<file path="src/rtl/edsac_acc_pkg.sv">
// Shared encodings for the bit-serial accumulator controller: op codes,
// controller states and the default short-word width.
package edsac_acc_pkg;

  localparam int DEFAULT_WORD_BITS = 18;

  localparam logic [1:0] OP_ADD   = 2'b00;
  localparam logic [1:0] OP_CLEAR = 2'b01;
  localparam logic [1:0] OP_LOAD  = 2'b10;
  localparam logic [1:0] OP_RSVD  = 2'b11;

  typedef enum logic [1:0] {
    ST_FLUSH  = 2'b00,
    ST_IDLE   = 2'b01,
    ST_ADD    = 2'b10,
    ST_FINISH = 2'b11
  } state_e;

endpackage

</file>
<file path="src/rtl/piso_shift.sv">
// Parallel-load serialiser: presents the word LSB first on bit_o and fills
// with zeros behind it, so the stream reads 0 once the word is exhausted.
module piso_shift
  import edsac_acc_pkg::*;
#(
  parameter int WORD_BITS = DEFAULT_WORD_BITS
) (
  input  logic                 clk,
  input  logic                 rst,
  input  logic                 load_i,
  input  logic                 shift_i,
  input  logic [WORD_BITS-1:0] data_i,
  output logic                 bit_o
);

  logic [WORD_BITS-1:0] sreg_q, sreg_d;

  // Next-state: load has priority over shifting.
  always_comb begin
    sreg_d = sreg_q;
    if (load_i) begin
      sreg_d = data_i;
    end else if (shift_i) begin
      sreg_d = {1'b0, sreg_q[WORD_BITS-1:1]};
    end else begin
      sreg_d = sreg_q;
    end
  end

  // Shift register state.
  always_ff @(posedge clk or posedge rst) begin
    if (rst) begin
      sreg_q <= '0;
    end else begin
      sreg_q <= sreg_d;
    end
  end

  assign bit_o = sreg_q[0];

endmodule

</file>
<file path="src/rtl/serial_accumulator.sv">
// Bit-serial accumulator controller: streams accumulator and addend into an
// external serial adder, collects the delayed sum and flushes adder carries.
module serial_accumulator
  import edsac_acc_pkg::*;
#(
  parameter int WORD_BITS   = DEFAULT_WORD_BITS,
  parameter int ADD_LATENCY = 2
) (
  input  logic                 clk,
  input  logic                 rst,
  input  logic                 start,
  input  logic [1:0]           op,
  input  logic [WORD_BITS-1:0] load_word,
  input  logic [WORD_BITS-1:0] add_word,
  output logic                 adder_a,
  output logic                 adder_b,
  input  logic                 adder_sum,
  output logic [WORD_BITS-1:0] acc_word,
  output logic                 ovf,
  output logic                 busy,
  output logic                 done
);

  localparam int CNT_W = $clog2(WORD_BITS + ADD_LATENCY + 1);
  localparam logic [CNT_W-1:0] CNT_ONE  = CNT_W'(1);
  localparam logic [CNT_W-1:0] CNT_LAT  = CNT_W'(ADD_LATENCY);
  localparam logic [CNT_W-1:0] CNT_LAST = CNT_W'(WORD_BITS + ADD_LATENCY);

  state_e               state_q, state_d;
  logic [CNT_W-1:0]     cnt_q, cnt_d;
  logic [WORD_BITS-1:0] acc_q, acc_d;
  logic [WORD_BITS-1:0] res_q, res_d;
  logic                 ovf_q, ovf_d;
  logic                 busy_q, busy_d;
  logic                 done_q, done_d;
  logic                 load_s;
  logic                 shift_s;

  piso_shift #(.WORD_BITS(WORD_BITS)) u_piso_acc (
    .clk    (clk),
    .rst    (rst),
    .load_i (load_s),
    .shift_i(shift_s),
    .data_i (acc_q),
    .bit_o  (adder_a)
  );

  piso_shift #(.WORD_BITS(WORD_BITS)) u_piso_add (
    .clk    (clk),
    .rst    (rst),
    .load_i (load_s),
    .shift_i(shift_s),
    .data_i (add_word),
    .bit_o  (adder_b)
  );

  // Next-state and output logic; FINISH accepts a new op just like IDLE.
  always_comb begin
    state_d = state_q;
    cnt_d   = cnt_q;
    acc_d   = acc_q;
    res_d   = res_q;
    ovf_d   = ovf_q;
    busy_d  = busy_q;
    done_d  = 1'b0;
    load_s  = 1'b0;
    shift_s = 1'b0;
    case (state_q)
      ST_FLUSH: begin
        if (cnt_q == CNT_LAT) begin
          state_d = ST_IDLE;
          busy_d  = 1'b0;
          cnt_d   = '0;
        end else begin
          cnt_d = cnt_q + CNT_ONE;
        end
      end
      ST_IDLE, ST_FINISH: begin
        state_d = ST_IDLE;
        busy_d  = 1'b0;
        if (start) begin
          case (op)
            OP_ADD: begin
              state_d = ST_ADD;
              busy_d  = 1'b1;
              cnt_d   = '0;
              load_s  = 1'b1;
            end
            OP_CLEAR: begin
              acc_d  = '0;
              ovf_d  = 1'b0;
              done_d = 1'b1;
            end
            OP_LOAD: begin
              acc_d  = load_word;
              ovf_d  = 1'b0;
              done_d = 1'b1;
            end
            default: begin
              done_d = 1'b1;
            end
          endcase
        end else begin
          done_d = 1'b0;
        end
      end
      ST_ADD: begin
        shift_s = 1'b1;
        cnt_d   = cnt_q + CNT_ONE;
        // Sum bits arrive ADD_LATENCY digits behind the inputs; the final one is the carry.
        if (cnt_q == CNT_LAST) begin
          acc_d   = res_q;
          ovf_d   = adder_sum;
          done_d  = 1'b1;
          busy_d  = 1'b0;
          cnt_d   = '0;
          state_d = ST_FINISH;
        end else if (cnt_q >= CNT_LAT) begin
          res_d = {adder_sum, res_q[WORD_BITS-1:1]};
        end else begin
          res_d = res_q;
        end
      end
      default: begin
        state_d = ST_FLUSH;
        busy_d  = 1'b1;
        cnt_d   = '0;
      end
    endcase
  end

  // Controller state and registered outputs.
  always_ff @(posedge clk or posedge rst) begin
    if (rst) begin
      state_q <= ST_FLUSH;
      cnt_q   <= '0;
      acc_q   <= '0;
      res_q   <= '0;
      ovf_q   <= 1'b0;
      busy_q  <= 1'b1;
      done_q  <= 1'b0;
    end else begin
      state_q <= state_d;
      cnt_q   <= cnt_d;
      acc_q   <= acc_d;
      res_q   <= res_d;
      ovf_q   <= ovf_d;
      busy_q  <= busy_d;
      done_q  <= done_d;
    end
  end

  assign acc_word = acc_q;
  assign ovf      = ovf_q;
  assign busy     = busy_q;
  assign done     = done_q;

endmodule
</file>
<file path="config.mk">
export PLATFORM = asap7
export DESIGN_NAME = serial_accumulator
export DESIGN_NICKNAME = d
export VERILOG_FILES = /design/src/rtl/edsac_acc_pkg.sv /design/src/rtl/piso_shift.sv /design/src/rtl/serial_accumulator.sv
export SDC_FILE = /design/constraint.sdc
export NUM_CORES = 1
export LEC_CHECK = 0
export ABC_CLOCK_PERIOD_IN_PS = 500
export BUFFER_PORTS_ARGS = -buffer_cell BUFx2_ASAP7_75t_R
export CELL_PAD_IN_SITES_DETAIL_PLACEMENT = 0
export CELL_PAD_IN_SITES_GLOBAL_PLACEMENT = 1
export CORE_ASPECT_RATIO = 1.2
export CORE_MARGIN = 1
export CORE_UTILIZATION = 47
export CORNER = WC
export DETAILED_ROUTE_END_ITERATION = 8
export PLACE_DENSITY_LB_ADDON = 0.1
export RECOVER_POWER = 25
export SLEW_MARGIN = 15
export SYNTH_ARGS = -nofsm -noshare
export SYNTH_HDL_FRONTEND = slang
export SYNTH_HIERARCHICAL = 1
export SYNTH_MINIMUM_KEEP_SIZE = 0
export SYNTH_SLANG_ARGS = --single-unit
</file>
<file path="constraint.sdc">
# times in ps, capacitances in fF
create_clock -name clk -period 500 [get_ports clk]
set_input_delay 100 -clock clk [delete_from_list [all_inputs] [get_ports clk]]
set_output_delay 100 -clock clk [all_outputs]
set_load 5 [all_outputs]
</file>
Word level (Yosys, flattened, before mapping)
Cells that the tools add are included.
{"block": "word_totals", "ff_bits": 82, "mem_bits_rw": 0, "romBits": 0, "latch_bits": 0, "output_inout_bits": 23, "mem_count": 0}
{"block": "classes", "div_mod_pow": 0, "eq_ne": 13, "mux": 33, "shift": 0, "n_reduce_logical": 11, "order_cmp": 1, "add_sub_neg": 1, "bitwise_logic": 1, "mul": 0}
{"cell": "$mux W18", "n": 6}
{"cell": "$pmux W18 S2", "n": 2}
{"cell": "$mux W5", "n": 4}
{"cell": "$pmux W5 S3", "n": 1}
{"cell": "$mux W1", "n": 12}
{"cell": "$mux W2", "n": 4}
{"cell": "$ne A2 B2 Y1 const B", "n": 4}
{"cell": "$reduce_and A4 Y1", "n": 2}
{"cell": "$eq A2 B2 Y1 const B", "n": 3}
{"cell": "$pmux W2 S3", "n": 1}
{"cell": "$add A5 B1 Y5 const B", "n": 1}
{"cell": "$eq A5 B2 Y1 const B", "n": 1}
{"cell": "$eq A5 B5 Y1 const B", "n": 1}
{"cell": "$ge A5 B2 Y1 const B", "n": 1}
{"cell": "$eq A2 B1 Y1 const B", "n": 2}
{"cell": "$logic_not A2 Y1", "n": 2}
{"cell": "$pmux W1 S2", "n": 2}
{"cell": "$reduce_and A2 Y1", "n": 2}
{"cell": "$reduce_bool A2 Y1", "n": 2}
{"cell": "$reduce_or A2 Y1", "n": 2}
{"cell": "$ne A3 B1 Y1 const B", "n": 1}
{"cell": "$pmux W1 S3", "n": 1}
{"cell": "$reduce_and A3 Y1", "n": 1}
{"cell": "$ne A2 B1 Y1 const B", "n": 1}
{"cell": "$not A1 Y1", "n": 1}

Longest topological paths before layout
Gate-level depths: netlist of run 1.
{"block": "depth", "ltp_word": 5, "depth_mapped": 9}

Modules after synthesis
Netlist of run 1, hierarchy kept.
{"module": "serial_accumulator", "instances": 1, "area_each_um2": 34.832, "cells_each": 247, "seq_area_each_um2": 17.438}
{"module": "piso_shift", "instances": 2, "area_each_um2": 14.653, "cells_each": 98, "seq_area_each_um2": 6.823}

Worst setup path before layout of run 1
OpenSTA, ideal clock, no wires.
{"block": "synth_timing", "path_kind": "reg-to-reg", "from": "register state_q[1]", "to": "register u_piso_acc.sreg_q[0]", "t_arrival_ps": 425.1, "path_slack_ps": 62.6, "path_stages_with_launch": 10, "t_required_ps": 487.8, "n_path_buf": 3, "path_cell_list": "DFFASRHQNx1 -> INVx1 -> NAND2x1 -> BUFx2 -> INVx1 -> BUFx12f -> BUFx12f -> NAND2x1 -> OA211x2 -> AO21x2"}
{"item": "start: declaration", "line_no": "serial_accumulator.sv:29", "rtl": "state_e state_q, state_d;"}
{"item": "start signal: assignment", "line_no": "serial_accumulator.sv:143", "rtl": "state_q <= state_d;"}
{"item": "$eq A2 B2 Y1", "line_no": "serial_accumulator.sv:68", "rtl": "case (state_q)"}
{"item": "$mux W1", "line_no": "serial_accumulator.sv:68"}
{"item": "named net shift_s", "line_no": "serial_accumulator.sv:37", "rtl": "logic shift_s;"}
{"item": "$reduce_bool A2 Y1 (no line)"}
{"item": "end signal: assignment", "line_no": "piso_shift.sv:35", "rtl": "sreg_q <= sreg_d;"}
{"item": "end: declaration", "line_no": "piso_shift.sv:16", "rtl": "logic [WORD_BITS-1:0] sreg_q, sreg_d;"}
The timed path passes the listed nets, and every way through them passes these cells.
A chain may end at the register's enable or synchronous reset.

Worst setup path after layout of run 1
{"block": "layout_timing", "from": "register state_q[0]", "to": "register res_q[15]"}
{"block": "layout_between", "elab_chain_cells": 2}
{"item": "$eq A2 B2 Y1", "line_no": "serial_accumulator.sv:68"}
{"item": "$reduce_and A3 Y1 (no line)"}
{"item": "end signal: assignment", "line_no": "serial_accumulator.sv:146", "rtl": "res_q <= res_d;"}
{"item": "end: declaration", "line_no": "serial_accumulator.sv:32", "rtl": "logic [WORD_BITS-1:0] res_q, res_d;"}
No other way between the ends.

==> qor.yml, run 1 <==
status: "finished clean"
cts_sinks: 82
critPathMaxStageDelay_ps: 128
die_h_um: 14.8
crit_fanout: 21
cp-end-kind: "flop"
cts_root_buf: "BUFx4"
criticalPathCategory: "reg -> reg"
p_comb_share_pct: 50.7
die_area_um2: 187
yosysUniqueCellTypes: 31
clock_skew_ps: 6.84
drt-wirelength-per-cell_um: 1.79
cp.required_ps: 564
postSynthAreaPerCell_um2: 0.145
min_period_ps: 471
hold_path_end: "u_piso_add/sreg_q[10]"
drive_above_1_share_pct: 36.6
power_leakage_nw: 663
reg2reg_slack_ps: 29
ctsHoldBuffers: 0
seqCellArea_um2: 31.1
crit_family: "buffers and inverters"
setup_tns_ps: 0
clock_latency_ps: 93
grt_pass1_vias: 4141
wl_um: 1210
grt_overflow_total: 0
max_slew_margin_pct: 5.28
dpl.hpwl_um: 865
cts_buffer_depth: 2
min_from: "add_word[10]"
grt_usage_pct: 8.20
cp_num_buf_inv: 3
place.gp.congestion: 0.546
worst_pin_slew_ps: 303
drc: 0
r2r_end: "res_q[15]"
synth.cell_area_um2: 64.1
core_area_um2: 134
seqPwrFrac_pct: 37.9
hold_depth: 2
p_total_mw: 0.789
post-cts-setup-buffer-count: 0
r2r_start: "state_q[0]"
reg2reg_depth: 6
cts_buffers: 9
switching_share_pct: 36.3
cap_violations: 0
cp_cell_sequence: "BUFx2, INVx3, OR3x1, BUFx2, OR3x1, OA21x2"
path_clk_slew_ps: 38
area_growth_pct: 14.6
cp-start-kind: "flop"
diodes: 0
fill_cells: 801
rows: 47
clock_power_share_pct: 11.4
portBuffers: 64
rsz0062_at_grt: "no"
ys_warn_count: 34
internal_power_mw: 0.502
multi_input_area_um2: 24.2
grt_pass1_wl_um: 1990
p_sw_mw: 0.286
seq_area_frac_synth_pct: 48.5
nets: 620
viasPerCell: 6.63
finalHoldViolCount: 0
cp.arrival_ps: 534
finalCritPeriodShare_pct: 94.2
power_density_nw_per_um2: 10700
cts_tree: "built"
slew_viol_final: 0
first_iter_violations: 126
vias: 4480
synth_cells: 443
die_x_um: 12.7
grt_max_degree: 26
setup_viol: 0
fmax_mhz: 2120
cts_resized: 0
startpoint: "state_q[0]"
io_pins: 65
final_antenna_net_count: 0
vdd_drop_max_v: 0.00445
htree_levels: 3
holdCritPathClass: "in -> reg"
drt_pass1_iterations: 3
ys_ff_latch: 82
start_util_pct: 47.8
critical-path-slowest-cell: "DFFASRHQNx1"
[power by group through the flow]
stage	Sequential, mW	Clock [mW]	Combinational (mW)
finish	0.299	0.0901	0.400
global placement	0.302	0	0.396
floorplan	0.298	0	0.373
CTS	0.299	0.0912	0.401
global route	0.303	0.0958	0.421
detailed placement	0.303	0	0.398
[layout make-up]
type | count | share of cell area (%)
tap | 94 | 3.73
clock buffer | 13 | 1.92
sequential | 82 | 42.3
multi-input combinational | 234 | 32.9
inverter | 91 | 5.83
timing repair buffer | 78 | 8.21
clock inverter | 2 | 0.198
tie | 82 | 4.88
[Yosys cell counts]
master | count | area [um2]
AND2x2 | 1 | 0.0875
AND3x1 | 2 | 0.175
AND4x1 | 2 | 0.204
AND5x1 | 1 | 0.117
AO211x2 | 1 | 0.233
AO21x1 | 21 | 1.84
AO21x2 | 33 | 3.37
AO22x1 | 2 | 0.262
AO32x1 | 20 | 2.33
AOI21x1 | 1 | 0.117
BUFx12f | 10 | 2.62
BUFx2 | 15 | 1.09
BUFx3 | 6 | 0.525
BUFx5 | 2 | 0.233
DFFASRHQNx1 | 82 | 31.1
INVx1 | 86 | 3.76
INVx2 | 2 | 0.117
INVx3 | 1 | 0.0729
INVx8 | 2 | 0.292
NAND2x1 | 36 | 3.15
NOR2x1 | 1 | 0.0875
NOR2x2 | 1 | 0.146
OA211x2 | 53 | 6.18
OA21x2 | 22 | 2.25
OAI21x1 | 8 | 0.933
OR2x2 | 1 | 0.0875
OR3x1 | 25 | 2.19
OR5x1 | 1 | 0.117
TIEHIx1 | 3 | 0.131
XNOR2x1 | 1 | 0.175
XNOR2x2 | 1 | 0.160
[cell families (layout without fill, tap and decap cells)]
family,after synthesis,in the layout,share of synthesized area (%)
XOR/XNOR,2,2,0.523
buffers and inverters,124,184,13.6
AO/OA/AOI/OAI,161,161,27.3
AND/OR/NAND/NOR,71,71,9.91
other,3,82,0.205
flip-flops,82,82,48.5
[per-layer routing]
metal / routed length (um) / up-vias / track usage [%] / share of wire [%]
M1: - / 1684 / - / -
M2: 467 / 2524 / 19.3 / 38
M3: 604 / 220 / 15.8 / 50
M4: 89 / 52 / 2.02 / 7.3
M5: 52 / 0 / 3.18 / 4.3
M6: 0 / 0 / 0 / 0
M7: 0 / - / 0 / 0
[per-stage QoR]
step / std cells / setup slack, ps / cell area, um2 / hold WS [ps] / util (%)
5_1_grt: 676 / 14.1 / 73.5 / 26.4 / 54.7
6_report: 676 / 29.1 / 73.5 / 32.6 / 54.7
4_1_cts: 676 / 33.5 / 73.5 / 28.3 / 54.7
3_3_place_gp: 661 / 39.0 / 72.0 / 82.3 / 53.6
3_5_place_dp: 661 / 32.2 / 72.0 / 83.4 / 53.6
2_1_floorplan: 522 / 62.6 / 67.6 / 79.0 / -
[worst max path at each step]
stage,endpoint,cells after the start
final,res_q[15],6
after global routing,res_q[12],6
after CTS,res_q[11],6
after detailed placement,u_piso_acc/sreg_q[16],7
after global placement,u_piso_acc/sreg_q[16],7
after floorplan,u_piso_acc/sreg_q[0],9
[cell usage in the layout (no fill, tap or decap)]
cell / Yosys / layout
DFFASRHQNx1: 82 / 82
AO211x2: 1 / 1
OR2x2: 1 / 1
INVx3: 1 / 4
BUFx2: 15 / 74
AND4x1: 2 / 2
OR3x1: 25 / 25
OA211x2: 53 / 53
NAND2x1: 36 / 36
NOR2x2: 1 / 1
AO21x1: 21 / 21
AND5x1: 1 / 1
BUFx8: 0 / 2
NOR2x1: 1 / 1
BUFx4: 0 / 9
BUFx6f: 0 / 3
XNOR2x1: 1 / 1
OA21x2: 22 / 22
OAI21x1: 8 / 8
XNOR2x2: 1 / 1
AND2x2: 1 / 1
AO32x1: 20 / 20
INVx2: 2 / 3
OR5x1: 1 / 1
AO22x1: 2 / 2
BUFx5: 2 / 3
INVx1: 86 / 84
INVx8: 2 / 2
AND3x1: 2 / 2
AOI21x1: 1 / 1
AO21x2: 33 / 33
TIEHIx1: 3 / 82
[state kept, by name, indices dropped and copies added, names as in the netlist]
| signal | flops |
|---|---|
| acc_word | 18 |
| busy | 1 |
| cnt_q | 5 |
| done | 1 |
| ovf | 1 |
| res_q | 18 |
| state_q | 2 |
| u_piso_acc/sreg_q | 18 |
| u_piso_add/sreg_q | 18 |
No activity file was read; power rests on OpenSTA's default activity.
==> run 2: changes to the inputs <==
--- a/config.mk
+++ b/config.mk
@@ -15,7 +15,6 @@
 export CORNER = WC
 export DETAILED_ROUTE_END_ITERATION = 8
 export PLACE_DENSITY_LB_ADDON = 0.1
-export RECOVER_POWER = 25
 export SLEW_MARGIN = 15
 export SYNTH_ARGS = -nofsm -noshare
 export SYNTH_HDL_FRONTEND = slang
==> run 2 against run 1 <==
Compared with the run above: clock skew unchanged; power about the same; wire length unchanged; via count unchanged; core utilization about the same; clock power about the same; maximum frequency unchanged; critical path type unchanged; largest cell class unchanged.
==> qor.yml, run 2 (synthesis results as in run 1) <==
status: "finished clean"  # unchanged
clock_latency_ps: 93  # about the same
rsz0062_at_grt: "no"  # unchanged
wl_um: 1210  # unchanged
nets: 620  # unchanged
vdd_drop_max_v: 0.00445  # about the same
io_pins: 65  # unchanged
first_iter_violations: 126  # unchanged
core_area_um2: 134  # unchanged
die_h_um: 14.8  # unchanged
fill_cells: 800  # was 801
crit_family: "buffers and inverters"  # unchanged
cp_cell_sequence: "BUFx2, INVx3, OR3x1, BUFx2, OR3x1, OA21x2"  # unchanged
grt_overflow_total: 0  # unchanged
diodes: 0  # unchanged
finalCritPeriodShare_pct: 94.2  # unchanged
drt-wirelength-per-cell_um: 1.79  # unchanged
cp-end-kind: "flop"  # unchanged
max_slew_margin_pct: 25.5  # was 5.28%
cp_num_buf_inv: 3  # unchanged
crit_fanout: 21  # unchanged
grt_usage_pct: 8.20  # unchanged
drive_above_1_share_pct: 36.8  # was 36.6%
hold_depth: 2  # unchanged
cts_root_buf: "BUFx4"  # unchanged
clock_skew_ps: 6.84  # unchanged
layout.cells.most_common: "INVx1"  # unchanged
drc: 0  # unchanged
critical-path-slowest-cell: "DFFASRHQNx1"  # unchanged
slew_viol_final: 0  # unchanged
criticalPathCategory: "reg -> reg"  # unchanged
worst_slack_ps: 29.1  # unchanged
grt_max_degree: 26  # unchanged
finalHoldViolCount: 0  # unchanged
die_x_um: 12.7  # unchanged
power_density_nw_per_um2: 10700  # about the same
grt_pass1_wl_um: 1990  # unchanged
portBuffers: 64  # unchanged
cts_tree: "built"  # unchanged
critPathMaxStageDelay_ps: 128  # about the same
dp_slack_ps: 32.2  # unchanged
power_leakage_nw: 664  # was 663 nW
fmax_mhz: 2120  # unchanged
path_clk_slew_ps: 38  # about the same
reg2reg_depth: 6  # unchanged
vias: 4480  # unchanged
final_cell_mix: "83 x INVx1, 82 x DFFASRHQNx1, 82 x TIEHIx1"  # was 84 x INVx1, 82 x DFFASRHQNx1, 82 x TIEHIx1
grt_pass1_vias: 4141  # unchanged
holdCritPathClass: "in -> reg"  # unchanged
place.gp.congestion: 0.546  # unchanged
setup_viol: 0  # unchanged
worst_pin_slew_ps: 238  # was 303 ps
area_growth_pct: 14.6  # about the same
cts_buffers: 9  # unchanged
die_area_um2: 187  # unchanged
ctsHoldBuffers: 0  # unchanged
viasPerCell: 6.63  # unchanged
setup_tns_ps: 0  # unchanged
htree_levels: 3  # unchanged
cp-start-kind: "flop"  # unchanged
dpl.hpwl_um: 865  # unchanged
cts_sinks: 82  # unchanged
start_util_pct: 47.8  # unchanged
cts_buffer_depth: 2  # unchanged
final_antenna_net_count: 0  # unchanged
cp.arrival_ps: 534  # about the same
cp.depth: 6  # unchanged
cts_resized: 0  # unchanged
min_period_ps: 471  # unchanged
post-cts-setup-buffer-count: 0  # unchanged
drt_pass1_iterations: 3  # unchanged
cp.required_ps: 564  # about the same
cap_violations: 0  # unchanged
rows: 47  # unchanged
## run 2: changes by cell type in the layout (fill, tap and decap cells not counted)
cell,delta
INVx2,+1
INVx1,-1
## run 2: final timing paths
kind / start / to / slack (ps)
max: state_q[0] / res_q[15] / 29
min: add_word[10] / u_piso_add/sreg_q[10] / 33
max reg2reg: state_q[0] / res_q[15] / 29
min reg2reg: busy / busy / 83
max in group asynchronous: rst / acc_word[7] / 313
min in group asynchronous: rst / acc_word[5] / 47
## run 2: worst reg2reg max path: cells and delay by family, from the launching register on
kind / cells / stage delay, ps
and+or+nand+nor: 2 / 90
buffers and inverters: 3 / 193
AOI/OAI and AO/OA: 1 / 31
DFF: 1 / 128
## run 2: report_power, final
group	total [mW]	internal, mW	switching, mW
Sequential	0.298	0.258	0.0402
Combinational	0.400	0.203	0.196
Clock	0.0901	0.0402	0.0499
Total	0.789	0.502	0.286
## run 2: final cells by class
cell class              count  area (um2)  area share, %
repair buffers             78        6.04           8.21
inverters                  91        4.30           5.85
flip-flops and latches     82        31.1           42.3
multi-input cells         234        24.2           32.9
tie cells                  82        3.59           4.88
clock buffers              13        1.41           1.92
well taps                  94        2.74           3.73
clock inverters             2       0.146          0.198
## run 2: metal layers
metal	share of wire, %	vias to the layer above	global-route usage [%]	wire length, um
M1	-	1684	-	-
M2	38	2524	19.3	467
M3	50	220	15.8	604
M4	7.3	52	2.02	89
M5	4.3	0	3.18	52
M6	0	0	0	0
M7	0	-	0	0
## run 2: through the flow
stage / hold WS [ps] / std cells / area [um2] / power [mW] / util, %
floorplan: 79.0 / 522 / 67.6 / 0.670 / -
global placement: 82.3 / 661 / 72.0 / 0.698 / 53.6
detailed placement: 83.4 / 661 / 72.0 / 0.702 / 53.6
CTS: 28.3 / 676 / 73.5 / 0.791 / 54.7
global route: 26.4 / 676 / 73.5 / 0.820 / 54.7
finish: 32.6 / 676 / 73.5 / 0.789 / 54.7
==> run 3: changes to the inputs <==
--- a/config.mk
+++ b/config.mk
@@ -13,11 +13,10 @@
 export CORE_MARGIN = 1
 export CORE_UTILIZATION = 47
 export CORNER = WC
+export CTS_BUF_LIST = BUFx8_ASAP7_75t_R BUFx16f_ASAP7_75t_R
 export DETAILED_ROUTE_END_ITERATION = 8
 export PLACE_DENSITY_LB_ADDON = 0.1
 export SLEW_MARGIN = 15
 export SYNTH_ARGS = -nofsm -noshare
 export SYNTH_HDL_FRONTEND = slang
-export SYNTH_HIERARCHICAL = 1
-export SYNTH_MINIMUM_KEEP_SIZE = 0
 export SYNTH_SLANG_ARGS = --single-unit
==> run 3 against run 2 <==
Compared with the run above: core utilization is 2.2 points higher; maximum frequency is 6.2% higher; highest routed layer unchanged; clock power is 14% higher; clock skew is 2.1 ps lower; critical path type unchanged; worst hold slack better by 26 ps; die area is 7.1% lower.
==> qor.yml, run 3 <==
drive_above_1_share_pct: 30.9  # was 36.8%
ys_ff_latch: 82  # unchanged
cp-start-kind: "flop"  # unchanged
vias: 4381  # was 4480
finalHoldViolCount: 0  # unchanged
cts_resized: 0  # unchanged
reg2reg_depth: 5  # was 6
synth-main-ff-cell: "DFFASRHQNx1"  # unchanged
critical-path-slowest-cell: "DFFASRHQNx1"  # unchanged
synthTopCellsByArea: "DFFASRHQNx1 53%, AO32x1 7.5%, INVx1 5.1%"  # was DFFASRHQNx1 48%, OA211x2 9.6%, INVx1 5.9%
synth.cell_area_um2: 58.8  # was 64.1 um2
ctsHoldBuffers: 0  # unchanged
rows: 45  # was 47
clock_latency_ps: 77  # was 93 ps
holdCritPathClass: "in -> reg"  # unchanged
fmax_mhz: 2260  # was 2120 MHz
postSynthAreaPerCell_um2: 0.151  # was 0.145 um2
top_layer: "M5"  # unchanged
yosysTopAreaCell: "DFFASRHQNx1"  # unchanged
viasPerCell: 7.05  # was 6.63
min_period_ps: 443  # was 471 ps
cts_root_buf: "BUFx8"  # was BUFx4
hold_ws_ps: 58.8  # was 32.6 ps
synth_top_cells_by_count: "82 x DFFASRHQNx1, 69 x INVx1, 38 x AO32x1"  # was 86 x INVx1, 82 x DFFASRHQNx1, 53 x OA211x2
post-cts-setup-buffer-count: 0  # unchanged
crit_fanout: 18  # was 21
diodes: 0  # unchanged
start_util_pct: 47.7  # was 47.8%
die_h_um: 14.3  # was 14.8 um
path_clk_slew_ps: 24  # was 38 ps
die_area_um2: 174  # was 187 um2
cp-end-kind: "flop"  # unchanged
clock_skew_ps: 4.71  # was 6.84 ps
worst_pin_slew_ps: 205  # was 238 ps
synth.most_common_cell: "DFFASRHQNx1"  # was INVx1
grt_pass1_vias: 4048  # was 4141
drc: 0  # unchanged
startpoint: "state_q[0]"  # unchanged
dpl.hpwl_um: 896  # was 865 um
rsz0062_at_grt: "no"  # unchanged
htree_levels: 3  # unchanged
criticalPathCategory: "reg -> reg"  # unchanged
synth_comb_area_leader: "compound AO/OA/AOI/OAI gates"  # unchanged
final_cell_mix: "82 x DFFASRHQNx1, 82 x TIEHIx1, 77 x BUFx2"  # was 83 x INVx1, 82 x DFFASRHQNx1, 82 x TIEHIx1
place.gp.congestion: 0.545  # was 0.546
cp_cell_sequence: "BUFx2, OR4x1, BUFx2, OA211x2, AO21x1"  # was BUFx2, INVx3, OR3x1, BUFx2, OR3x1, OA21x2
cp.required_ps: 568  # was 564 ps
drt_pass1_iterations: 4  # was 3
synth_compound_area_share_pct: 30.3  # was 27.3%
first_iter_violations: 126  # unchanged
grt_max_degree: 41  # was 26
route.m4.wl_um: 115  # was 89 um
setup_tns_ps: 0  # unchanged
cts_tree: "built"  # unchanged
power_leakage_nw: 664  # about the same
max_slew_margin_pct: 36.0  # was 25.5%
status: "finished clean"  # unchanged
die_x_um: 12.2  # was 12.7 um
seq_area_frac_synth_pct: 52.9  # was 48.5%
final_antenna_net_count: 0  # unchanged
r2r_end: "cnt_q[3]"  # was res_q[15]
slew_viol_final: 0  # unchanged
area_growth_pct: 19.4  # was 14.6%
cts_buffers: 9  # unchanged
drt-wirelength-per-cell_um: 2.06  # was 1.79 um
grt_overflow_total: 0  # unchanged
synth_fa_ha_area_share_pct: 0  # unchanged
core_area_um2: 123  # was 134 um2
critPathMaxStageDelay_ps: 123  # was 128 ps
fill_cells: 691  # was 800
cts_sinks: 82  # unchanged
vdd_drop_max_v: 0.00249  # was 0.00445 V
yosys.area_share.xor_xnor_pct: 0.298  # was 0.523%
synth_cells: 389  # was 443
nets: 572  # was 620
ys_warn_count: 1  # was 34
reg2reg_slack_ps: 57  # was 29 ps
yosys.area_share.simple_pct: 6.40  # was 9.91%
grt_pass1_wl_um: 2030  # was 1990 um
cap_violations: 0  # unchanged
seqCellArea_um2: 31.1  # unchanged
grt_usage_pct: 9.08  # was 8.20%
cts_buffer_depth: 2  # unchanged
setup_viol: 0  # unchanged
finalCritPeriodShare_pct: 88.6  # was 94.2%
wl_um: 1280  # was 1210 um
wl_m2_um: 478  # was 467 um
r2r_start: "state_q[0]"  # unchanged
wl_m3_um: 636  # was 604 um
portBuffers: 64  # unchanged
ys_async_sr_fraction_pct: 100  # unchanged
worstSetupEndpoint: "cnt_q[3]"  # was res_q[15]
multi_input_area_um2: 21.7  # was 24.2 um2
cp.arrival_ps: 511  # was 534 ps
power_density_nw_per_um2: 8870  # was 10700 nW/um2
synth_top_area_share_pct: 52.9  # was 48.5%
cpMostUsedCell: "BUFx2"
yosysUniqueCellTypes: 30  # was 31
io_pins: 65  # unchanged
==> run 3: cell count changes after synthesis, moves of 13 or more <==
cell	delta
NAND2x1	-35
OA211x2	-33
AO21x2	-24
AO32x1	+18
INVx1	-17
OA22x2	+14
AO21x1	+13
==> run 3: worst min path at each step <==
| stage | to | from | cells after the start | slack [ps] |
|---|---|---|---|---|
| 2_1_floorplan | u_piso_acc.sreg_q[10] | u_piso_acc.sreg_q[10] | 1 | 78 |
| 3_3_place_gp | u_piso_acc.sreg_q[10] | u_piso_acc.sreg_q[10] | 1 | 81 |
| 3_5_place_dp | u_piso_acc.sreg_q[8] | u_piso_acc.sreg_q[8] | 1 | 83 |
| 4_1_cts | u_piso_add.sreg_q[17] | add_word[17] | 2 | 57 |
| 5_1_grt | u_piso_add.sreg_q[17] | add_word[17] | 2 | 56 |
| 6_report | u_piso_add.sreg_q[17] | add_word[17] | 2 | 59 |
==> run 3: worst max-delay path: cells and delay by family, from the launching register on <==
| kind | cells | cell delay, ps |
|---|---|---|
| AND/OR/NAND/NOR | 1 | 62 |
| AO/OA/AOI/OAI | 2 | 113 |
| buffers and inverters | 2 | 135 |
| flip-flops | 1 | 123 |
==> run 3: cell families after synthesis <==
kind of cell    count (synthesis)
flops                          82
simple gates                   41
xor+xnor                        1
other cells                     1
buf+inv                       104
compound gates                160
==> run 3: power breakdown <==
part	total [mW]	internal, mW	switching [mW]
sequential	0.269	0.233	0.0360
clock	0.103	0.0537	0.0490
combinational	0.251	0.109	0.141
==> run 3: cell type report <==
cell class              count  share of cell area, %
clock inverters             2                  0.145
repair buffers             81                   8.62
tie cells                  82                   5.11
well taps                  90                   3.74
inverters                  72                   4.63
multi-input cells         202                   31.0
flip-flops and latches     82                   44.3
clock buffers              10                   2.49
==> run 3: per-stage QoR <==
| step | instance area, um2 | power (mW) | util [%] | std cells | worst slack [ps] |
|---|---|---|---|---|---|
| after floorplan | 62.4 | 0.480 | - | 470 | 111 |
| after global placement | 68.3 | 0.519 | 55.4 | 609 | 68.8 |
| after detailed placement | 68.3 | 0.521 | 55.4 | 609 | 64.9 |
| after CTS | 70.2 | 0.622 | 56.9 | 621 | 60.1 |
| after global routing | 70.2 | 0.645 | 56.9 | 621 | 49.0 |
| final | 70.2 | 0.623 | 56.9 | 621 | 56.8 |
==> run 3: layer usage <==
layer  up-vias  global-route usage (%)
M2        2480                    21.2
M7           -                       0
M5           0                    3.34
M4          46                    2.49
M1        1574                       -
M6           0                       0
M3         281                    17.6
